`src/rtl/imem_loader_pkg.sv`:
```
// Shared definitions for the instruction-memory loader: FSM state encodings,
// byte-lane geometry and the word-to-byte-address helper.
package imem_loader_pkg;

    typedef enum logic [1:0] {
        ST_IDLE  = 2'd0,
        ST_LOAD  = 2'd1,
        ST_CHECK = 2'd2,
        ST_RUN   = 2'd3
    } state_t;

    localparam int LANES     = 4;
    localparam int LANE_BITS = 2;

    function automatic logic [31:0] word_byte_addr(input logic [31:0] base,
                                                   input logic [31:0] idx);
        return base + (idx << 2);
    endfunction

endpackage

```
`src/rtl/imem_loader_if.sv`:
```
// Host stream / IMem write / CPU control bundle of the loader.
// The host side uses the master modport, the loader the slave modport.
interface imem_loader_if #(
    parameter int ADDR_WIDTH = 8
);
    logic                  Start;
    logic [ADDR_WIDTH:0]   WordCount;
    logic [7:0]            ByteIn;
    logic                  ByteValid;
    logic                  ByteReady;
    logic                  MemWrite;
    logic [31:0]           MemAddr;
    logic [31:0]           MemData;
    logic                  CPUReset;
    logic                  Busy;
    logic                  Done;
    logic                  Error;

    modport master (
        output Start, WordCount, ByteIn, ByteValid,
        input  ByteReady, MemWrite, MemAddr, MemData, CPUReset, Busy, Done, Error
    );

    modport slave (
        input  Start, WordCount, ByteIn, ByteValid,
        output ByteReady, MemWrite, MemAddr, MemData, CPUReset, Busy, Done, Error
    );
endinterface

```
`src/rtl/imem_loader_byte_packer.sv`:
```
// 8->32 little-endian packer: byte k of a word lands in bits [8k+7:8k].
// word_valid_o pulses combinationally on the accept of the fourth byte.
module imem_loader_byte_packer
    import imem_loader_pkg::*;
(
    input  logic        clk,
    input  logic        srst,
    input  logic        clear_i,
    input  logic        accept_i,
    input  logic [7:0]  byte_i,
    output logic        word_valid_o,
    output logic [31:0] word_o
);
    logic [LANE_BITS-1:0]   lane_q;
    logic [8*(LANES-1)-1:0] held_bytes;

    always_ff @(posedge clk) begin
        if (srst || clear_i) begin
            lane_q <= '0;
        end else if (accept_i) begin
            lane_q <= lane_q + LANE_BITS'(1);
        end
    end

    // Only the lower three lanes are held; the top byte is taken straight
    // from the stream so the word is complete on the same edge.
    generate
        for (genvar gi = 0; gi < LANES - 1; gi++) begin : g_lane
            logic [7:0] byte_q;
            always_ff @(posedge clk) begin
                if (srst || clear_i) begin
                    byte_q <= '0;
                end else if (accept_i && (lane_q == LANE_BITS'(gi))) begin
                    byte_q <= byte_i;
                end
            end
            assign held_bytes[8*gi +: 8] = byte_q;
        end
    endgenerate

    assign word_valid_o = accept_i && (lane_q == LANE_BITS'(LANES - 1));
    assign word_o       = {byte_i, held_bytes};

endmodule

```
`src/rtl/imem_loader.sv`:
```
// Program loader: packs a byte stream into IMem words and holds the CPU in
// reset until the image is in. Define LOADER_CHECKSUM_EN for a trailing checksum word.
module imem_loader
    import imem_loader_pkg::*;
#(
    parameter int          ADDR_WIDTH = 8,
    parameter logic [31:0] BASE_ADDR  = 32'h0
)
(
    input  logic Clk,
    input  logic Reset,
    imem_loader_if.slave bus
);
    localparam logic [ADDR_WIDTH:0] MAX_WORDS = (ADDR_WIDTH+1)'(1) << ADDR_WIDTH;
    localparam logic [ADDR_WIDTH:0] ONE_CNT   = (ADDR_WIDTH+1)'(1);

    state_t                state_q, state_d;
    logic [ADDR_WIDTH:0]   word_count_q, word_count_d;
    logic [ADDR_WIDTH-1:0] word_idx_q, word_idx_d;
    logic                  last_q, last_d;
    logic                  mem_write_q, mem_write_d;
    logic [31:0]           mem_addr_q, mem_addr_d;
    logic [31:0]           mem_data_q, mem_data_d;
    logic                  error_q, error_d;
`ifdef LOADER_CHECKSUM_EN
    logic [31:0]           sum_q, sum_d;
`endif

    logic        byte_ready;
    logic        accept;
    logic        word_valid;
    logic [31:0] packed_word;
    logic        packer_clear;
    logic        final_write;
    logic        count_ok;

    imem_loader_byte_packer u_packer (
        .clk          (Clk),
        .srst         (Reset),
        .clear_i      (packer_clear),
        .accept_i     (accept),
        .byte_i       (bus.ByteIn),
        .word_valid_o (word_valid),
        .word_o       (packed_word)
    );

    // The last word's write cycle closes the stream so no stray byte is taken.
    assign final_write = mem_write_q && last_q;
    assign byte_ready  = ((state_q == ST_LOAD) && !final_write) || (state_q == ST_CHECK);
    assign accept      = bus.ByteValid && byte_ready;
    assign count_ok    = (bus.WordCount != '0) && (bus.WordCount <= MAX_WORDS);

    always_ff @(posedge Clk) begin
        if (Reset) begin
            state_q      <= ST_IDLE;
            word_count_q <= '0;
            word_idx_q   <= '0;
            last_q       <= 1'b0;
            mem_write_q  <= 1'b0;
            mem_addr_q   <= '0;
            mem_data_q   <= '0;
            error_q      <= 1'b0;
`ifdef LOADER_CHECKSUM_EN
            sum_q        <= '0;
`endif
        end else begin
            state_q      <= state_d;
            word_count_q <= word_count_d;
            word_idx_q   <= word_idx_d;
            last_q       <= last_d;
            mem_write_q  <= mem_write_d;
            mem_addr_q   <= mem_addr_d;
            mem_data_q   <= mem_data_d;
            error_q      <= error_d;
`ifdef LOADER_CHECKSUM_EN
            sum_q        <= sum_d;
`endif
        end
    end

    always_comb begin
        state_d      = state_q;
        word_count_d = word_count_q;
        word_idx_d   = word_idx_q;
        last_d       = last_q;
        mem_write_d  = 1'b0;
        mem_addr_d   = mem_addr_q;
        mem_data_d   = mem_data_q;
        error_d      = error_q;
        packer_clear = 1'b0;
`ifdef LOADER_CHECKSUM_EN
        sum_d        = sum_q;
`endif
        case (state_q)
            ST_IDLE, ST_RUN: begin
                if (bus.Start) begin
                    if (count_ok) begin
                        state_d      = ST_LOAD;
                        word_count_d = bus.WordCount;
                        word_idx_d   = '0;
                        last_d       = 1'b0;
                        error_d      = 1'b0;
                        packer_clear = 1'b1;
`ifdef LOADER_CHECKSUM_EN
                        sum_d        = '0;
`endif
                    end else begin
                        error_d = 1'b1;
                    end
                end
            end
            ST_LOAD: begin
                if (word_valid) begin
                    mem_write_d = 1'b1;
                    mem_addr_d  = word_byte_addr(BASE_ADDR, 32'(word_idx_q));
                    mem_data_d  = packed_word;
                    last_d      = ({1'b0, word_idx_q} == (word_count_q - ONE_CNT));
                    if (!last_d) begin
                        word_idx_d = word_idx_q + ADDR_WIDTH'(1);
                    end
                end
`ifdef LOADER_CHECKSUM_EN
                if (mem_write_q) begin
                    sum_d = sum_q + mem_data_q;
                end
                if (final_write) begin
                    state_d = ST_CHECK;
                end
`else
                if (final_write) begin
                    state_d = ST_RUN;
                end
`endif
            end
`ifdef LOADER_CHECKSUM_EN
            ST_CHECK: begin
                if (word_valid) begin
                    if (packed_word == sum_q) begin
                        state_d = ST_RUN;
                    end else begin
                        state_d = ST_IDLE;
                        error_d = 1'b1;
                    end
                end
            end
`endif
            default: state_d = ST_IDLE;
        endcase
    end

    assign bus.ByteReady = byte_ready;
    assign bus.MemWrite  = mem_write_q;
    assign bus.MemAddr   = mem_addr_q;
    assign bus.MemData   = mem_data_q;
    assign bus.CPUReset  = (state_q != ST_RUN);
    assign bus.Busy      = (state_q == ST_LOAD) || (state_q == ST_CHECK);
    assign bus.Done      = (state_q == ST_RUN);
    assign bus.Error     = error_q;

endmodule

```
`src/flat_wrapper.sv`:
```
// flat-port wrapper written by rule: the top's interface ports become plain ports
module imem_loader_flat import imem_loader_pkg::*;
#(
    parameter int          ADDR_WIDTH = 8,
    parameter logic [31:0] BASE_ADDR  = 32'h0
)
  (Clk, Reset, bus_Start, bus_WordCount, bus_ByteIn, bus_ByteValid, bus_ByteReady, bus_MemWrite, bus_MemAddr, bus_MemData, bus_CPUReset, bus_Busy, bus_Done, bus_Error);
  imem_loader_if #(.ADDR_WIDTH(ADDR_WIDTH)) bus_i ();
  input  logic Clk;
  input  logic Reset;
  input wire logic [$bits(bus_i.Start)-1:0] bus_Start;
  input wire logic [$bits(bus_i.WordCount)-1:0] bus_WordCount;
  input wire logic [$bits(bus_i.ByteIn)-1:0] bus_ByteIn;
  input wire logic [$bits(bus_i.ByteValid)-1:0] bus_ByteValid;
  output wire logic [$bits(bus_i.ByteReady)-1:0] bus_ByteReady;
  output wire logic [$bits(bus_i.MemWrite)-1:0] bus_MemWrite;
  output wire logic [$bits(bus_i.MemAddr)-1:0] bus_MemAddr;
  output wire logic [$bits(bus_i.MemData)-1:0] bus_MemData;
  output wire logic [$bits(bus_i.CPUReset)-1:0] bus_CPUReset;
  output wire logic [$bits(bus_i.Busy)-1:0] bus_Busy;
  output wire logic [$bits(bus_i.Done)-1:0] bus_Done;
  output wire logic [$bits(bus_i.Error)-1:0] bus_Error;
  assign bus_i.Start = bus_Start;
  assign bus_i.WordCount = bus_WordCount;
  assign bus_i.ByteIn = bus_ByteIn;
  assign bus_i.ByteValid = bus_ByteValid;
  assign bus_ByteReady = bus_i.ByteReady;
  assign bus_MemWrite = bus_i.MemWrite;
  assign bus_MemAddr = bus_i.MemAddr;
  assign bus_MemData = bus_i.MemData;
  assign bus_CPUReset = bus_i.CPUReset;
  assign bus_Busy = bus_i.Busy;
  assign bus_Done = bus_i.Done;
  assign bus_Error = bus_i.Error;
  imem_loader #(.ADDR_WIDTH(ADDR_WIDTH), .BASE_ADDR(BASE_ADDR)) u_core (.Clk(Clk), .Reset(Reset), .bus(bus_i));
endmodule
```
`config.mk`:
```
export PLATFORM = ihp-sg13g2
export DESIGN_NAME = imem_loader_flat
export DESIGN_NICKNAME = d
export VERILOG_FILES = /design/src/rtl/imem_loader_pkg.sv /design/src/rtl/imem_loader_if.sv /design/src/rtl/imem_loader_byte_packer.sv /design/src/rtl/imem_loader.sv /design/src/flat_wrapper.sv
export SDC_FILE = /design/constraint.sdc
export NUM_CORES = 1
export LEC_CHECK = 0
export BUFFER_PORTS_ARGS = -buffer_cell sg13g2_buf_2
export CAP_MARGIN = 20
export CORE_MARGIN = 22
export CORE_UTILIZATION = 30
export CTS_BUF_LIST = sg13g2_buf_8 sg13g2_buf_16
export CTS_CLUSTER_SIZE = 4
export DETAILED_ROUTE_END_ITERATION = 8
export PLACE_DENSITY = 0.5
export SLEW_MARGIN = 20
export SYNTH_ARGS = -nofsm -noshare
export SYNTH_HDL_FRONTEND = slang
export SYNTH_SLANG_ARGS = --single-unit
```
`constraint.sdc`:
```
create_clock -name Clk -period 1.8 [get_ports Clk]
set_clock_uncertainty 0.15 [all_clocks]
set_input_delay 0.18 -clock Clk [delete_from_list [all_inputs] [get_ports Clk]]
set_output_delay 0.18 -clock Clk [all_outputs]
set_load 0.01 [all_outputs]
```
==> Yosys cells after proc, flatten, opt, wreduce, memory -nomap -nowiden <==
Index checks and enable logic that the tools add are counted.
{ "totals": {"mem_bits_ro": 0, "output_inout_bits": 70, "latch_bits": 0, "in_bits": 21, "wordCells": 72, "mem_bits_rw": 0, "memories": 0, "reg_bits": 88} }
{ "classes": {"div": 0, "n_bitwise": 1, "n_shift": 0, "multipliers": 0, "order_cmp": 1, "addsub": 3, "reduce_logical": 24, "n_eq_ne": 13, "mux": 18} }
{ "op_table": {"columns": ["operator", "n"], "rows": [
  ["$mux W8", 4],
  ["$pmux W8 S2", 1],
  ["$eq A8 B9 Y1", 1],
  ["$le A9 B9 Y1 const B", 1],
  ["$reduce_bool A9 Y1", 1],
  ["$sub A9 B1 Y9 const B", 1],
  ["$add A8 B1 Y8 const B", 1],
  ["$eq A2 B2 Y1 const B", 4],
  ["$logic_and A1 B1 Y1", 8],
  ["$mux W1", 8],
  ["$ne A2 B2 Y1 const B", 4],
  ["$mux W2", 3],
  ["$reduce_and A3 Y1", 2],
  ["$reduce_and A5 Y1", 1],
  ["$eq A2 B1 Y1 const B", 2],
  ["$logic_not A2 Y1", 2],
  ["$ne A2 B1 Y1 const B", 2],
  ["$pmux W2 S2", 1],
  ["$reduce_and A2 Y1", 2],
  ["$reduce_and A4 Y1", 1],
  ["$reduce_or A2 Y1", 2],
  ["$logic_or A1 B1 Y1", 3],
  ["$add A2 B1 Y2 const B", 1],
  ["$pmux W1 S2", 1],
  ["3 further kinds", 3]
]} }

==> Depth between registers and ports, before layout <==
Gate-level depths: netlist (run 1).
{ "depth": {"depth_word": 8, "depth_mapped": 9, "ltp_nobuf": 7} }

==> By module <==
Synthesis (run 1) repeated with hierarchy kept, for this count alone.
{ "hier_totals": {"hier_cells": 490, "area_unflattened_um2": 8028.7} }
{ "modules_own_cells": {"columns": ["mod", "area_per_inst_um2", "cells_per_inst", "seq_area_each_um2", "n_inst"], "rows": [
  ["imem_loader", 5753.5, 371, 3037.3, 1],
  ["imem_loader_byte_packer", 2275.3, 119, 1273.7, 1]
]} }

==> Worst setup path before layout (run 1) <==
Ideal clock, no wire load.
{ "synth_path": {"path_type": "reg-to-reg", "from": "reg u_core.state_q[1]", "to": "reg u_core.word_idx_q[1]", "stages_incl_launch_ff": 8, "setup_ns": 0.124, "slack_ns": 0.250, "required_time_ns": 1.526, "arrival_ns": 1.276, "n_path_buf": 1, "period_less_slack_ns": 1.550, "path_cell_list": "dfrbpq_1 nand2b_2 o21ai_1 nand4_1 buf_4 a21oi_2 nor2_1 or4_1"} }
{ "synth_between": {"elab_chain_len": 7, "elab_cells_between_ends": 16, "cone_classes": "eq/ne: 7; mux: 1; reduce/logical: 8"} }
{ "synth_lines": {"columns": ["element", "line", "source"], "rows": [
  ["start, declared", "imem_loader.sv:17", "state_t state_q, state_d;"],
  ["start signal, assigned", "imem_loader.sv:67", "state_q <= state_d;"],
  ["$eq A2 B1 Y1", "imem_loader.sv:49", "assign byte_ready = ((state_q == ST_LOAD) && !final_write) || (state_q == ST_CHECK);"],
  ["$logic_and A1 B1 Y1", "imem_loader.sv:49", null],
  ["$logic_or A1 B1 Y1 *", "imem_loader.sv:49", null],
  ["via bus_ByteReady", "flat_wrapper.sv:15", "output wire logic [$bits(bus_i.ByteReady)-1:0] bus_ByteReady;"],
  ["$logic_and A1 B1 Y1 *", "imem_loader.sv:50", "assign accept = bus.ByteValid && byte_ready;"],
  ["$logic_and A1 B1 Y1 *", "imem_loader_byte_packer.sv:41", "assign word_valid_o = accept_i && (lane_q == LANE_BITS'(LANES - 1));"],
  ["$ne A2 B2 Y1 (no line) *", null, null],
  ["$reduce_and A5 Y1 (no line) *", null, null],
  ["end signal, assigned", "imem_loader.sv:69", "word_idx_q <= word_idx_d;"],
  ["end, declared", "imem_loader.sv:19", "logic [ADDR_WIDTH-1:0] word_idx_q, word_idx_d;"]
]} }
Mark *: on every way through the listed nets, which the timed path passes. The rest lies on a longest branch.
A chain may end at the register's enable or synchronous reset.

==> Final worst setup path (run 1) <==
{ "layout_path": {"from": "in bus_WordCount[0]", "to": "reg u_core.word_count_q[6]"} }
{ "layout_between": {"elab_chain_len": 3, "elab_cells_between_ends": 4, "cone_classes": "order compare: 1; reduce/logical: 3"} }
{ "layout_lines": {"columns": ["element", "line", "source"], "rows": [
  ["start, declared", "flat_wrapper.sv:12", "input wire logic [$bits(bus_i.WordCount)-1:0] bus_WordCount;"],
  ["$le A9 B9 Y1 / $reduce_bool A9 Y1 (equally long branches)", "imem_loader.sv:51", "assign count_ok = (bus.WordCount != '0) && (bus.WordCount <= MAX_WORDS);"],
  ["$logic_and A1 B1 Y1 *", "imem_loader.sv:51", null],
  ["$reduce_and A3 Y1 (no line) *", null, null],
  ["end signal, assigned", "imem_loader.sv:68", "word_count_q <= word_count_d;"],
  ["end, declared", "imem_loader.sv:18", "logic [ADDR_WIDTH:0] word_count_q, word_count_d;"]
]} }
Mark *: on every way between the ends. The rest lies on a longest branch, timed or not.

==> impl_metrics.py, run 1 <==
metrics = {
    "timing": {
        "slew_violations": 0,
        "rsz0062_at_grt": "no",
        "finalSetupViolCount": 0,
        "max_slew.worst_pin.slew_ns": 0.308,
        "min_period_ns": 1.70,
        "final_hold_viol_count": 0,
        "fin_tns_setup_ns": 0,
        "fin_crit_sh_pct": 94.7,
        "relSlewSlack_pct": 87.7,
        "maxClockFrequency_mhz": 587,
        "drv_fanout": 1,
    },
    "die": {
        "pin_count": 91,
        "start_util_pct": 30.8,
        "rows": 42,
        "die_y_um": 207,
        "dieWidth_um": 207,
        "nWellTaps": 0,
        "coreArea_mm2": 0.0258,
        "die-area_mm2": 0.0428,
    },
    "clock_tree": {
        "htree_levels": 4,
        "cts_buffers": 17,
        "cts_tree": "built",
        "cts_sinks": 88,
        "clock_latency_ns": 0.30,
        "cts_buffer_depth": 2,
        "root_buffer": "buf_8",
        "path_clk_slew_ns": 0.03,
    },
    "final_layout": {
        "nFillCells": 1650,
        "final_nets": 729,
        "multi_input_area_mm2": 0.00314,
        "synthToLayoutAreaGrowth_pct": 30.8,
        "drive_above_1_share_pct": 14.3,
        "ff_latch_area_mm2": 0.00431,
        "design_area_mm2": 0.0104,
        "antenna_cells": 0,
    },
    "outcome": {
        "outcome": "complete, but fails checks",
        "failed_checks": "fanout limit",
    },
    "global_route": {
        "gr-total-overflow": 0,
        "grt_pass1_vias": 3933,
        "grt_max_degree": 17,
        "grt_first_pass_wirelength_mm": 26.3,
        "grt_usage_pct": 5.50,
        "antenna_found_initial": 0,
    },
    "drt": {
        "drt-total-wl_mm": 17.0,
        "drc_errors": 0,
        "viasPerCell": 5.19,
        "vias": 3705,
        "detail-route-antenna-nets": 0,
        "drtPass1Iterations": 4,
        "post_drt_wl_per_cell_um": 23.9,
        "drt_iter0_drc": 144,
    },
    "pwr": {
        "power_density_mw_per_mm2": 468,
        "ir_worst_vdd_mv": 8.70,
        "power.leakage_uw": 1.01,
    },
    "worst_setup_path": {
        "start_kind": "input port",
        "arrival_ns": 1.73,
        "end_kind": "register",
        "r2r-end": "u_core.word_idx_q[1]",
        "reg2reg_slack_ns": 0.14,
        "crit_type": "input port to register",
        "crit_fanout": 8,
        "r2r_cells": 8,
        "critPathRequiredTime_ns": 1.83,
        "r2r-start": "u_core.state_q[0]",
    },
    "yosys": {
        "ys_ff_latch": 88,
        "synthCells": 498,
        "netlist_area_mm2": 0.00795,
        "ys_warn_count": 1,
        "synth_top_area_share_pct": 54.2,
        "synthTopCellsByArea": "dfrbpq_1 54%, nand2_1 13%, a21oi_1 8.7%",
        "synth-seq-area-share_pct": 54.2,
        "ys_top_cells_by_count": "140 x nand2_1, 88 x dfrbpq_1, 76 x a21oi_1",
        "syn_avg_cell_area_um2": 16.0,
        "synth.most_common_cell": "nand2_1",
        "synth-main-ff-cell": "dfrbpq_1",
        "synth_top_area_cell": "dfrbpq_1",
        "synth.distinct_cells": 35,
    },
    "hold_path": {
        "holdPathStages": 3,
        "min_from": "Reset",
        "min_to": "u_core.bus.Error",
        "hold_class": "input port to register",
    },
    "place": {
        "gp_congestion": 0.520,
        "dp_hpwl_mm": 13.6,
        "placed_area_mm2": 0.00931,
        "io_buffer_count": 66,
    },
    "run": {
        "drv_cap": 0,
    },
}
metrics by stage:
stage	hold slack [ns]	total power [µW]	util, %	setup slack [ns]	std cells
floorplan	0.123	2840	-	0.250	608
global placement	0.128	2890	36.0	0.103	670
detailed placement	0.139	2900	36.0	0.0679	670
CTS	0.0407	4910	40.2	0.0255	712
global route	0.0367	5020	40.3	0.00395	714
finish	0.0202	4870	40.3	0.0953	714
critical path, cell delays in order:
cell and delay (ns):
dlygate4sd3_1 0.37, buf_2 0.08, nor4_1 0.18, nand2_1 0.15, mux2_2 0.24, buf_1 0.24, mux2_1 0.21, nor2b_1 0.07
area by class of cell:
type / count / share of cell area, %
flip-flops and latches: 88 / 41.4
clock buffers: 17 / 7.20
multi-input cells: 344 / 30.2
clock inverters: 8 / 0.419
tie cells: 112 / 7.81
repair buffers: 134 / 12.3
inverters: 11 / 0.576
report_power, final:
group / internal, µW / switching [µW] / total [µW]
logic: 93.2 / 129 / 222
registers: 2670 / 10.4 / 2680
clock network: 1340 / 627 / 1970
total: 4110 / 766 / 4870
flip-flops by register name, indices dropped and copies added, names as in the netlist:
signal / flops
u_core.bus.MemData: 32
u_core.u_packer.g_lane.byte_q: 24
u_core.word_count_q: 9
u_core.bus.MemAddr: 8
u_core.word_idx_q: 8
u_core.state_q: 2
u_core.u_packer.lane_q: 2
u_core.bus.Error: 1
u_core.bus.MemWrite: 1
u_core.last_q: 1
worst max-delay path by stage:
stage,from,endpoint,slack (ns),depth (start not counted)
6_report,bus_WordCount[0],u_core.word_count_q[6],0.1,8
5_1_grt,bus_WordCount[0],u_core.word_count_q[7],0.004,8
4_1_cts,bus_WordCount[1],u_core.u_packer.g_lane[1].byte_q[2],0.03,9
3_5_place_dp,u_core.state_q[1],u_core.bus.MemData[30],0.07,8
3_3_place_gp,u_core.state_q[1],u_core.bus.MemData[30],0.10,8
2_1_floorplan,u_core.state_q[1],u_core.word_idx_q[1],0.25,7
placed cells by master, fill, tap and decap left out, types with 5 or more instances in the layout:
cell | netlist | final
xnor2_1 | 5 | 5
and2_1 | 6 | 6
mux2_1 | 12 | 11
dfrbpq_1 | 88 | 88
buf_16 | 0 | 16
nor3_1 | 6 | 6
nand2b_1 | 9 | 8
inv_1 | 11 | 19
nand2_1 | 140 | 140
tiehi | 1 | 88
nor4_1 | 8 | 8
nor2_1 | 15 | 15
a21oi_1 | 76 | 76
buf_2 | 9 | 74
nand3_1 | 6 | 6
nor2b_1 | 17 | 17
a221oi_1 | 6 | 6
tielo | 1 | 24
dlygate4sd3_1 | 0 | 17
o21ai_1 | 10 | 10
buf_1 | 41 | 40
xor2_1 | 5 | 5
per-layer routing:
layer	routed length (µm)	GRT usage [%]
Metal5	10	0
Metal2	8630	12.7
Metal4	47	0
Metal3	8350	9.58
repair_timing:
item | CTS | global route
setup buffers | 0 | 2
endpoints found under the hold margin | 41 | 0
gates resized for setup | 0 | 2
endpoints found under the setup margin | 0 | 57
hold buffers | 17 | 0
logic make-up (layout without fill, tap and decap cells):
| family | count (synthesis) | count (layout) | share of synthesized area (%) |
|---|---|---|---|
| AOI/OAI and AO/OA | 96 | 96 | 11.5 |
| xor gates and xnor gates | 10 | 10 | 1.82 |
| buffers and inverters | 64 | 170 | 6.18 |
| DFF | 88 | 88 | 54.2 |
| muxes | 12 | 12 | 2.74 |
| other | 2 | 112 | 0.182 |
| and+or+nand+nor | 226 | 226 | 23.3 |
Power figures use the tool's default switching activity.
==> run 2, diff against run 1 <==
CORE_UTILIZATION = 50   (was 30)
GPL_ROUTABILITY_DRIVEN = 1   (was default)
PLACE_DENSITY = 0.76   (was 0.5)
==> run 2 against run 1 <==
  * Cell area fell by 0.61%
  * The run still ends with fanout limit unresolved
  * Global-route usage rose by 2.2 points
  * Critical path depth fell by 1
  * Register-to-register slack barely moved
  * Sequential share of layout area rose by 0.25 points
  * Via count rose by 0.89%
  * First-iteration DRC count rose by 25%
  * Worst hold slack got worse by 0.0047 ns
==> impl_metrics.py, run 2 (synthesis gave the netlist of run 1 again) <==
metrics = {
    "drt": {
        "drc_errors": 0,
        "drt-total-wl_mm": 16.0,
        "drtPass1Iterations": 4,
        "drt_iter0_drc": 180,
        "wl_metal2_mm": 8.68,
        "wl_metal3_mm": 7.00,
        "metal4_length_um": 270,
        "post_drt_wl_per_cell_um": 22.6,
        "viasPerCell": 5.29,
        "vias": 3738,
        "detail-route-antenna-nets": 0,
    },
    "timing": {
        "drv_fanout": 1,
        "max_slew.worst_pin.slew_ns": 0.310,
        "relSlewSlack_pct": 87.7,
        "fin_tns_setup_ns": 0,
        "maxClockFrequency_mhz": 598,
        "fin_crit_sh_pct": 92.8,
        "slew_violations": 0,
        "final_hold_viol_count": 0,
        "rsz0062_at_grt": "no",
        "min_period_ns": 1.67,
        "finalSetupViolCount": 0,
    },
    "worst_setup_path": {
        "start_kind": "register",
        "arrival_ns": 1.66,
        "critPathRequiredTime_ns": 1.79,
        "crit_fanout": 8,
        "crit_type": "register to register",
        "end_kind": "register",
    },
    "die": {
        "pin_count": 91,
        "die-area_mm2": 0.0289,
        "die_y_um": 170,
        "nWellTaps": 0,
        "rows": 33,
        "coreArea_mm2": 0.0157,
        "start_util_pct": 50.7,
        "dieWidth_um": 170,
    },
    "clock_tree": {
        "cts_sinks": 88,
        "cts_buffers": 17,
        "root_buffer": "buf_8",
        "cts_buffer_depth": 2,
        "path_clk_slew_ns": 0.03,
        "htree_levels": 4,
        "cts_tree": "built",
        "clock_latency_ns": 0.30,
    },
    "final_layout": {
        "final_cell_mix": "140 x nand2_1, 88 x dfrbpq_1, 88 x tiehi",
        "nFillCells": 777,
        "layout_commonest_cell": "nand2_1",
        "stdcell_count": 706,
        "drive_above_1_share_pct": 14.9,
        "largest_register_ffs": 32,
        "finish.utilization_pct": 65.9,
        "final_nets": 721,
        "synthToLayoutAreaGrowth_pct": 30.0,
        "antenna_cells": 0,
    },
    "outcome": {
        "failed_checks": "fanout limit",
        "outcome": "complete, but fails checks",
    },
    "place": {
        "dp_hpwl_mm": 12.3,
        "io_buffer_count": 66,
        "post-place-cells": 663,
        "gp_congestion": 0.527,
    },
    "hold_path": {
        "hold_class": "input port to register",
    },
    "pwr": {
        "ir_worst_vdd_mv": 14.2,
        "power.leakage_uw": 0.394,
        "power_density_mw_per_mm2": 468,
    },
    "global_route": {
        "grt_max_degree": 17,
        "gr-total-overflow": 0,
        "grt_first_pass_wirelength_mm": 25.3,
        "antenna_found_initial": 0,
        "grt_pass1_vias": 3905,
        "grt_usage_pct": 7.70,
    },
    "run": {
        "drv_cap": 0,
    },
}
run 2: cell type report:
type | count | area, µm² | share of cell area, %
Sequential cell | 88 | 4310 | 41.7
Multi-Input combinational cell | 344 | 3140 | 30.4
Clock buffer | 17 | 749 | 7.25
Tie cell | 112 | 813 | 7.86
Timing Repair Buffer | 126 | 1220 | 11.8
Inverter | 11 | 59.9 | 0.579
Clock inverter | 8 | 43.5 | 0.421
run 2: final timing paths:
| kind | from | end | slack (ns) | cells after the start |
|---|---|---|---|---|
| setup / recovery | u_core.word_count_q[0] | u_core.word_idx_q[6] | 0.13 | 7 |
| hold / removal | bus_WordCount[5] | u_core.word_count_q[5] | 0.02 | 3 |
| setup reg to reg | u_core.word_count_q[0] | u_core.word_idx_q[6] | 0.13 | 7 |
| hold reg to reg | u_core.bus.Error | u_core.bus.Error | 0.14 | 2 |
run 2: repair_timing:
action | 4_1_cts | 5_1_grt
resized for setup | 0 | 6
setup buffers | 0 | 3
hold buffers | 15 | 0
endpoints found under the hold margin | 38 | 0
setup endpoints to repair | 0 | 41
run 2: through the flow:
stage	worst slack (ns)	hold WS [ns]	total power (µW)	area [µm²]
after CTS	0.0193	0.000810	4860	10300
after floorplan	0.250	0.123	2840	8750
after global routing	0.00237	0.0157	4970	10300
after global placement	0.0853	0.123	2880	9260
final	0.129	0.0155	4840	10300
after detailed placement	0.0401	0.133	2890	9260
run 2: per-layer routing:
metal,share of wire (%),GRT usage [%],vias up
Metal1,-,-,2000
Metal4,1.7,0,0
Metal5,0,0,-
Metal2,54,19.8,1675
Metal3,44,11.9,63
run 2: critical path: stages (launching register included):
cell,delay (ns)
dfrbpq_1,0.23
nor4_2,0.21
and2_2,0.20
or4_1,0.11
and4_1,0.18
or2_2,0.14
nand4_1,0.13
a221oi_1,0.18
run 2: report_power, final:
part / internal, µW / switching [µW]
Combinational: 86.6 / 123
Clock: 1340 / 603
Sequential: 2670 / 13.4
Total: 4100 / 739
==> run 3, diff against run 2 <==
ABC_AREA = 1   (was default)
CORE_ASPECT_RATIO = 1.1   (was default)
==> run 3 against run 2 <==
  * The run still ends with fanout limit unresolved
  * Core utilization up 1.1 points
  * Sequential power hardly changed
  * Wire length down 11%
  * Synthesized area decreased by 1.8%
  * Highest routed layer unchanged
  * Fmax is 0.73% higher
  * Setup slack improved by 0.012 ns
  * Critical endpoint unchanged
  * Cell area shrank 0.86%
  * Global-route usage shrank 0.73 points
  * Flip-flop and latch count stayed put
==> impl_metrics.py, run 3 <==
metrics = {
    "outcome": {
        "outcome": "complete, but fails checks",
        "failed_checks": "fanout limit",
    },
    "worst_setup_path": {
        "crit_fanout": 7,
        "r2r_cells": 12,
        "r2r-start": "u_core.state_q[0]",
        "arrival_ns": 1.69,
        "cp.buffers_inverters": 3,
        "worstPathCellList": "inv_1 -> nor2_2 -> a21o_1 -> nand2_1 -> nor2_2 -> nand3_1 -> buf_2 -> nand2_2 -> buf_1 -> nand3_1 -> nand2_1 -> nor2_2",
        "critPathRequiredTime_ns": 1.83,
        "start_kind": "register",
        "reg2reg_slack_ns": 0.14,
        "cpPeakStageDelay_ns": 0.22,
        "crit_type": "register to register",
        "crit_family": "simple AND/OR/NAND/NOR gates",
        "path_common_cell": "nor2_2",
        "r2r-end": "u_core.word_idx_q[6]",
        "end_kind": "register",
        "crit_slowest_cell": "dfrbpq_1",
    },
    "final_layout": {
        "final_nets": 754,
        "multi_input_area_mm2": 0.00267,
        "antenna_cells": 0,
        "final_cell_mix": "88 x dfrbpq_1, 88 x tiehi, 85 x inv_1",
        "ff_latch_area_mm2": 0.00431,
        "drive_above_1_share_pct": 15.6,
        "largest_register_ffs": 32,
        "synthToLayoutAreaGrowth_pct": 31.2,
        "nFillCells": 789,
    },
    "hold_path": {
        "min_from": "bus_ByteValid",
        "holdPathStages": 4,
        "min_to": "u_core.u_packer.lane_q[0]",
        "hold_class": "input port to register",
    },
    "clock_tree": {
        "cts_buffer_depth": 2,
        "htree_levels": 4,
        "cts_buffers": 17,
        "root_buffer": "buf_8",
        "cts_sinks": 88,
        "path_clk_slew_ns": 0.03,
        "cts_setup_buffers": 0,
        "cts_tree": "built",
        "clock_latency_ns": 0.29,
    },
    "yosys": {
        "synth-main-ff-cell": "dfrbpq_1",
        "synthCells": 525,
        "syn_avg_cell_area_um2": 14.9,
        "synth_top_area_share_pct": 55.2,
        "synth-seq-area-share_pct": 55.2,
        "synth_top_area_cell": "dfrbpq_1",
        "synth.distinct_cells": 24,
        "ys_ff_latch": 88,
        "ys_top_cells_by_count": "88 x dfrbpq_1, 81 x a21oi_1, 77 x inv_1",
        "ys_warn_count": 1,
        "synthTopCellsByArea": "dfrbpq_1 55%, a21oi_1 9.4%, nand2_1 6.5%",
        "netlist_area_mm2": 0.00781,
        "synth.most_common_cell": "dfrbpq_1",
    },
    "timing": {
        "drv_fanout": 1,
        "rsz0062_at_grt": "no",
        "fin_crit_sh_pct": 92.2,
        "fin_tns_setup_ns": 0,
        "holdWs_ns": 0.0695,
        "max_slew.worst_pin.slew_ns": 0.203,
        "slew_violations": 0,
        "min_period_ns": 1.66,
        "finalSetupViolCount": 0,
        "final_hold_viol_count": 0,
        "relSlewSlack_pct": 91.9,
        "maxClockFrequency_mhz": 603,
    },
    "die": {
        "nWellTaps": 0,
        "start_util_pct": 51.1,
        "coreArea_mm2": 0.0153,
        "pin_count": 91,
        "die_y_um": 175,
        "rows": 34,
        "die-area_mm2": 0.0286,
        "dieWidth_um": 163,
    },
    "place": {
        "gp_congestion": 0.539,
        "io_buffer_count": 66,
        "dp_hpwl_mm": 11.4,
    },
    "global_route": {
        "gr-total-overflow": 0,
        "grt_pass1_vias": 3624,
        "grt_first_pass_wirelength_mm": 22.5,
        "antenna_found_initial": 0,
        "grt_usage_pct": 6.97,
        "grt_max_degree": 17,
    },
    "drt": {
        "drc_errors": 0,
        "drt-total-wl_mm": 14.2,
        "drt_iter0_drc": 153,
        "detail-route-antenna-nets": 0,
        "viasPerCell": 4.86,
        "vias": 3593,
        "drtPass1Iterations": 4,
        "post_drt_wl_per_cell_um": 19.2,
    },
    "pwr": {
        "power.leakage_uw": 0.371,
        "ir_worst_vdd_mv": 16.7,
        "power_density_mw_per_mm2": 478,
    },
    "run": {
        "drv_cap": 0,
    },
}
run 3: worst max path at each step:
stage	startpoint	end	slack [ns]	depth (start not counted)
finish	u_core.state_q[0]	u_core.word_idx_q[6]	0.14	12
global route	u_core.word_count_q[1]	u_core.word_idx_q[6]	0.01	12
CTS	u_core.state_q[0]	u_core.bus.MemData[29]	0.05	11
detailed placement	u_core.state_q[0]	u_core.bus.MemData[29]	0.08	11
global placement	u_core.state_q[0]	u_core.bus.MemData[28]	0.12	11
floorplan	u_core.word_count_q[1]	u_core.word_idx_q[1]	0.44	13
run 3: what timing repair did:
action | CTS | global route
setup endpoints to repair | 0 | 15
hold buffers | 19 | 0
endpoints found under the hold margin | 32 | 0
resized for setup | 0 | 5
run 3: layout make-up:
class | count | share of cell area, %
tie | 112 | 7.93
clock inverter | 8 | 0.425
inverter | 78 | 4.19
sequential | 88 | 42.1
multi-input combinational | 308 | 26.1
timing repair buffer | 128 | 12.0
clock buffer | 17 | 7.31
run 3: cells by family (layout without fill, tap and decap cells):
group | after synthesis | count (layout) | share of synthesized area [%]
AO/OA/AOI/OAI | 134 | 134 | 15.6
other | 2 | 112 | 0.186
AND/OR/NAND/NOR | 169 | 169 | 17.6
flip-flops | 88 | 88 | 55.2
buffers and inverters | 127 | 231 | 10.5
XOR/XNOR | 5 | 5 | 0.929
run 3: layer usage:
metal	part of all wire (%)	up-vias	routed length (µm)	track usage (%)
Metal5	0	-	0	0
Metal4	1.4	0	196	0
Metal3	42	53	5960	10.4
Metal2	57	1513	8020	18.4
Metal1	-	2027	-	-
run 3: worst register-to-register path: cells and delay by family, from the launching register on:
kind	cells	stage delay, ns
and+or+nand+nor	8	0.68
buffers and inverters	3	0.35
DFF	1	0.22
AOI/OAI and AO/OA	1	0.15
run 3: report_power, final:
group          switching, µW  internal (µW)  total [µW]
Combinational            159           97.8         257
Clock                    594           1340        1940
Sequential              18.7           2690        2710
run 3: per-stage QoR:
stage	cells	power, µW	utilization, %	area [µm²]	worst slack (ns)
6_report	739	4900	67.0	10300	0.141
4_1_cts	739	4930	66.9	10200	0.0531
5_1_grt	739	5040	67.0	10300	0.0115
3_3_place_gp	695	2950	59.7	9140	0.121
3_5_place_dp	695	2950	59.7	9140	0.0778
2_1_floorplan	635	2900	-	8610	0.442
